**src/rtl/multiword_add_seq.sv**
```systemverilog
// multiword_add_seq: wide unsigned adder that reuses one N-bit add slice over
// WORDS cycles, least-significant word first, rippling the carry between words.
// busy marks the RUN phase, done pulses for one cycle when sum/carry are final.
module multiword_add_seq #(
    parameter int N     = 8,
    parameter int WORDS = 4
) (
    input  logic               clk,
    input  logic               rst_n,
    input  logic               start,
    input  logic [N*WORDS-1:0] termA,
    input  logic [N*WORDS-1:0] termB,
    input  logic               carry_in,
    output logic               busy,
    output logic               done,
    output logic [N*WORDS-1:0] sum,
    output logic               carry
);

    localparam int IDX_W = (WORDS > 1) ? $clog2(WORDS) : 1;

    typedef enum logic [1:0] {
        S_IDLE,
        S_RUN,
        S_DONE
    } state_t;

    state_t                  r_state;
    state_t                  w_state_next;
    logic [WORDS-1:0][N-1:0] r_a;
    logic [WORDS-1:0][N-1:0] r_b;
    logic [WORDS-1:0][N-1:0] r_sum;
    logic                    r_c;
    logic                    r_carry;
    logic [IDX_W-1:0]        r_idx;

    logic                    w_accept;
    logic                    w_last;
    logic [N-1:0]            w_a_word;
    logic [N-1:0]            w_b_word;
    logic [N:0]              w_add;

    // A new request is taken only when no operation is in flight.
    assign w_accept = start && ((r_state == S_IDLE) || (r_state == S_DONE));
    assign w_last   = (r_idx == IDX_W'(WORDS - 1));

    assign busy  = (r_state == S_RUN);
    assign done  = (r_state == S_DONE);
    assign sum   = r_sum;
    assign carry = r_carry;

    // Select the current operand words and add them with the chained carry.
    always_comb begin
        // NOTE: every signal driven here gets a default first so no path leaves
        // it unassigned, which would otherwise infer a latch.
        w_a_word = '0;
        w_b_word = '0;
        for (int i = 0; i < WORDS; i++) begin
            if (r_idx == IDX_W'(i)) begin
                w_a_word = r_a[i];
                w_b_word = r_b[i];
            end
        end
        w_add = {1'b0, w_a_word} + {1'b0, w_b_word} + (N + 1)'(r_c);
    end

    // State register.
    always_ff @(posedge clk or negedge rst_n) begin
        // NOTE: sequential state uses non-blocking assignments so every flop
        // samples pre-edge values regardless of statement order.
        if (!rst_n) begin
            r_state <= S_IDLE;
        end else begin
            r_state <= w_state_next;
        end
    end

    // Next-state logic: RUN lasts WORDS cycles, DONE lasts exactly one.
    always_comb begin
        w_state_next = r_state;
        case (r_state)
            S_IDLE:  if (start) w_state_next = S_RUN;
            S_RUN:   if (w_last) w_state_next = S_DONE;
            S_DONE:  w_state_next = start ? S_RUN : S_IDLE;
            default: w_state_next = S_IDLE;
        endcase
    end

    // Datapath: capture operands on accept, then fill one sum word per RUN cycle.
    always_ff @(posedge clk or negedge rst_n) begin
        // NOTE: the operand and sum word registers are reset too, so an abort
        // mid-operation leaves no partial result or stale operand behind.
        if (!rst_n) begin
            r_a     <= '0;
            r_b     <= '0;
            r_sum   <= '0;
            r_c     <= 1'b0;
            r_carry <= 1'b0;
            r_idx   <= '0;
        end else if (w_accept) begin
            r_a     <= termA;
            r_b     <= termB;
            r_c     <= carry_in;
            r_sum   <= '0;
            r_carry <= 1'b0;
            r_idx   <= '0;
        end else if (r_state == S_RUN) begin
            for (int i = 0; i < WORDS; i++) begin
                if (r_idx == IDX_W'(i)) begin
                    r_sum[i] <= w_add[N-1:0];
                end
            end
            r_c <= w_add[N];
            if (w_last) begin
                r_carry <= w_add[N];
            end else begin
                r_idx <= r_idx + 1'b1;
            end
        end
    end

endmodule

```
**config.mk**
```make
export PLATFORM = ihp-sg13g2
export DESIGN_NAME = multiword_add_seq
export DESIGN_NICKNAME = d
export VERILOG_FILES = /design/src/rtl/multiword_add_seq.sv
export SDC_FILE = /design/constraint.sdc
export NUM_CORES = 1
export LEC_CHECK = 0
export BUFFER_PORTS_ARGS = -buffer_cell sg13g2_buf_2
export CAP_MARGIN = 10
export CELL_PAD_IN_SITES_DETAIL_PLACEMENT = 1
export CELL_PAD_IN_SITES_GLOBAL_PLACEMENT = 1
export CORE_MARGIN = 30
export CORE_UTILIZATION = 50
export DETAILED_ROUTE_END_ITERATION = 10
export HOLD_SLACK_MARGIN = 0.02
export PLACE_DENSITY_LB_ADDON = 0.1
export SYNTH_ARGS = -nofsm -noshare
export SYNTH_HDL_FRONTEND = slang
export SYNTH_SLANG_ARGS = --single-unit
```
**constraint.sdc**
```tcl
create_clock -name clk -period 3.25 [get_ports clk]
set_clock_uncertainty 0.1 [all_clocks]
set_input_delay 0.65 -clock clk [delete_from_list [all_inputs] [get_ports clk]]
set_output_delay 0.65 -clock clk [all_outputs]
set_load 0.01 [all_outputs]
```
==> flow_metrics.env <==
export IMPL_timing_max_transition_violations_final=0
export IMPL_chipHeight_um=190
export IMPL_status="finished, violations left"
export IMPL_max_clock_path_buffers=2
export IMPL_dp_hpwl_mm=13.4
export IMPL_path_cells="buf_2, mux4_1, and2_1, a21o_1, o21ai_1, a22oi_1, a221oi_1, xnor2_1, a21oi_1"
export IMPL_cts_inserted_buffers=17
export IMPL_core_um2=16600
export IMPL_synth_area_um2=8390
export IMPL_synthesis_area_per_instance_um2=25.7
export IMPL_cts_resized_gates=0
export IMPL_clkSlewWorstSetupHoldPaths_ns=0.04
export IMPL_final_layout_size_suffix_gt1_frac=0.256
export IMPL_place_port_buffers=102
export IMPL_clk_insertion_delay_late_ns=0.34
export IMPL_vias_after_detailed_routing=2900
export IMPL_boundaryPins=103
export IMPL_synth_top_area_frac=0.596
export IMPL_crit_path_start_kind="flip-flop"
export IMPL_timing_final_crit_period_ns=2.41
export IMPL_grt_antenna_before_repair=0
export IMPL_final_period_utilization=0.740
export IMPL_synth_yosys_warnings=1
export IMPL_worst_path_largest_cell_delay_ns=0.34
export IMPL_critical_path_max_fanout=8
export IMPL_finish_net_count=533
export IMPL_initial_utilization=0.505
export IMPL_clock_h_tree_levels=4
export IMPL_grt_start_max_net_pins=17
export IMPL_global_route_overflow_total=0
export IMPL_detail_route_antenna_nets=0
export IMPL_clkSinkCount=102
export IMPL_ctsRootBufferMaster="buf_4"
export IMPL_tritoncts="done"
export IMPL_grt_first_pass_wirelength_mm=24.9
export IMPL_ys_ff_latch=102
export IMPL_layout_area_overhead_vs_synth_pct=16.6
export IMPL_postCtsSetupBuffers=0
export IMPL_netlist_top_cell_by_area="dfrbpq_1"
export IMPL_nWellTaps=0
export IMPL_critical_path_endpoint_type="flip-flop"
export IMPL_fmaxAchievable_mhz=416
export IMPL_fp_dieArea_um2=35900
export IMPL_post_layout_nonfiller_instances=473
export IMPL_post_place_cells=446
export IMPL_violated_checks="max-fanout violations"
export IMPL_totalWireLength_mm=16.3
export IMPL_crit_required_ns=3.36
export IMPL_cts_hold_buffers=0
export IMPL_fanout_violations=1
export IMPL_rsz_0062_raised_after_global_routing="no"
export IMPL_drtIter0Drc=74
export IMPL_slowest_cell_on_crit_path="dfrbpq_1"
export IMPL_place_gp_congestion=0.546
export IMPL_die_w_um=190
export IMPL_synth_cells=326
export IMPL_gr_usage_all_layers=0.0626
export IMPL_route_detailed_drc=0
export IMPL_hold_path_class="flip-flop to flip-flop"
export IMPL_timing_worst_setup_path_type="flip-flop to flip-flop"
export IMPL_grt_pass1_vias=3466
export IMPL_post_drt_via_cell_ratio=6.13
export IMPL_setup_tns_final_ns=0
export IMPL_insertedDiodeCount=0
export IMPL_placement_rows=34
export IMPL_worst_slew_margin_rel=0.811
export IMPL_syn_num_nets=394
export IMPL_worst_endpoint_arrival_ns=2.51
export IMPL_drt_wirelength_per_cell_um=34.5
export IMPL_setup_viol=0
export IMPL_timing_worst_slew_pin_value_ns=0.474
export IMPL_hold_violations=0
export IMPL_drt_pass1_iter_count=4
export IMPL_netlist_cell_type_count=24
export IMPL_post_synth_main_area_contributors="dfrbpq_1 60%, mux2_1 19%, mux4_1 7.3%"
export IMPL_maxCapViolCount=0
export IMPL_synth_yosys_seq_area_share=0.596
stage by stage:
step,hold slack (ns),utilization,setup WS (ns),cell area (um2)
finish,0.188,0.590,0.844,9780
global route,0.215,0.590,0.640,9780
CTS,0.193,0.590,0.830,9780
detailed placement,0.182,0.563,0.850,9340
global placement,0.175,0.563,0.917,9340
floorplan,0.188,-,1.45,8390
path summary, 6_finish.rpt:
path / to / slack (ns) / cells after the start / start
setup / recovery: sum[31] / 0.84 / 9 / r_idx[0]
hold / removal: sum[22] / 0.19 / 2 / sum[22]
setup reg to reg: sum[31] / 0.84 / 9 / r_idx[0]
hold reg to reg: sum[22] / 0.19 / 2 / sum[22]
max in group asynchronous: r_b[28] / 1.88 / 4 / rst_n
min in group asynchronous: r_a[23] / 0.61 / 2 / rst_n
kinds of logic after synthesis:
logic type | Yosys count | synth area share
AOI/OAI and AO/OA | 30 | 0.0346
DFF | 102 | 0.596
and+or+nand+nor | 52 | 0.0495
xor gates and xnor gates | 15 | 0.0260
muxes | 104 | 0.263
buffers and inverters | 23 | 0.0311
Yosys cell counts:
master,n
a21o_1,2
nor3_1,2
nand2b_1,3
xor2_1,3
nand2_1,13
or2_1,2
buf_16,2
xnor2_1,12
a22oi_1,3
inv_1,8
a21oi_1,7
buf_1,11
buf_8,2
o21ai_1,17
dfrbpq_1,102
nor2_1,21
nor2b_1,4
a221oi_1,1
nand3b_1,1
mux4_1,16
nand3_1,1
or2_2,1
mux2_1,88
and2_1,4
state kept, by name (all words and copies together) (netlist names):
name and cells:
r_a 32, r_b 32, sum 32, r_idx 2, r_state 2, carry 1
r_c 1
placed cells by master, fill, tap and decap left out:
master      n
buf_2     103
dfrbpq_1  102
mux2_1     88
buf_1      32
nor2_1     21
inv_1      18
o21ai_1    17
mux4_1     16
buf_8      16
nand2_1    13
xnor2_1    12
a21oi_1     7
nor2b_1     4
and2_1      4
nand2b_1    3
a22oi_1     3
xor2_1      3
nor3_1      2
a21o_1      2
or2_1       2
or2_2       1
nand3b_1    1
nand3_1     1
a221oi_1    1
buf_4       1
area by class of cell:
cell class	instances	area (um2)
inverter	8	43.5
timing repair buffer	135	1170
fill	964	6810
multi-input combinational	201	3130
clock inverter	10	54.4
sequential	102	5000
clock buffer	17	392
per-layer routing:
metal	GRT usage	vias to the layer above	wire length, um
Metal1	-	1544	-
Metal4	0	0	47
Metal5	0	-	0
Metal3	0.108	8	7930
Metal2	0.146	1348	8330
worst max-delay path: cells and delay by family, from the launching register on:
kind,cells,cell delay (ns)
AO/OA/AOI/OAI,5,0.91
flip-flops,1,0.34
multiplexers,1,0.29
buffers and inverters,1,0.28
XOR/XNOR,1,0.26
AND/OR/NAND/NOR,1,0.10
Power is left out: the tool's default activity adds up to more than one toggle a clock period on the data nets, which glitch-free logic cannot reach.
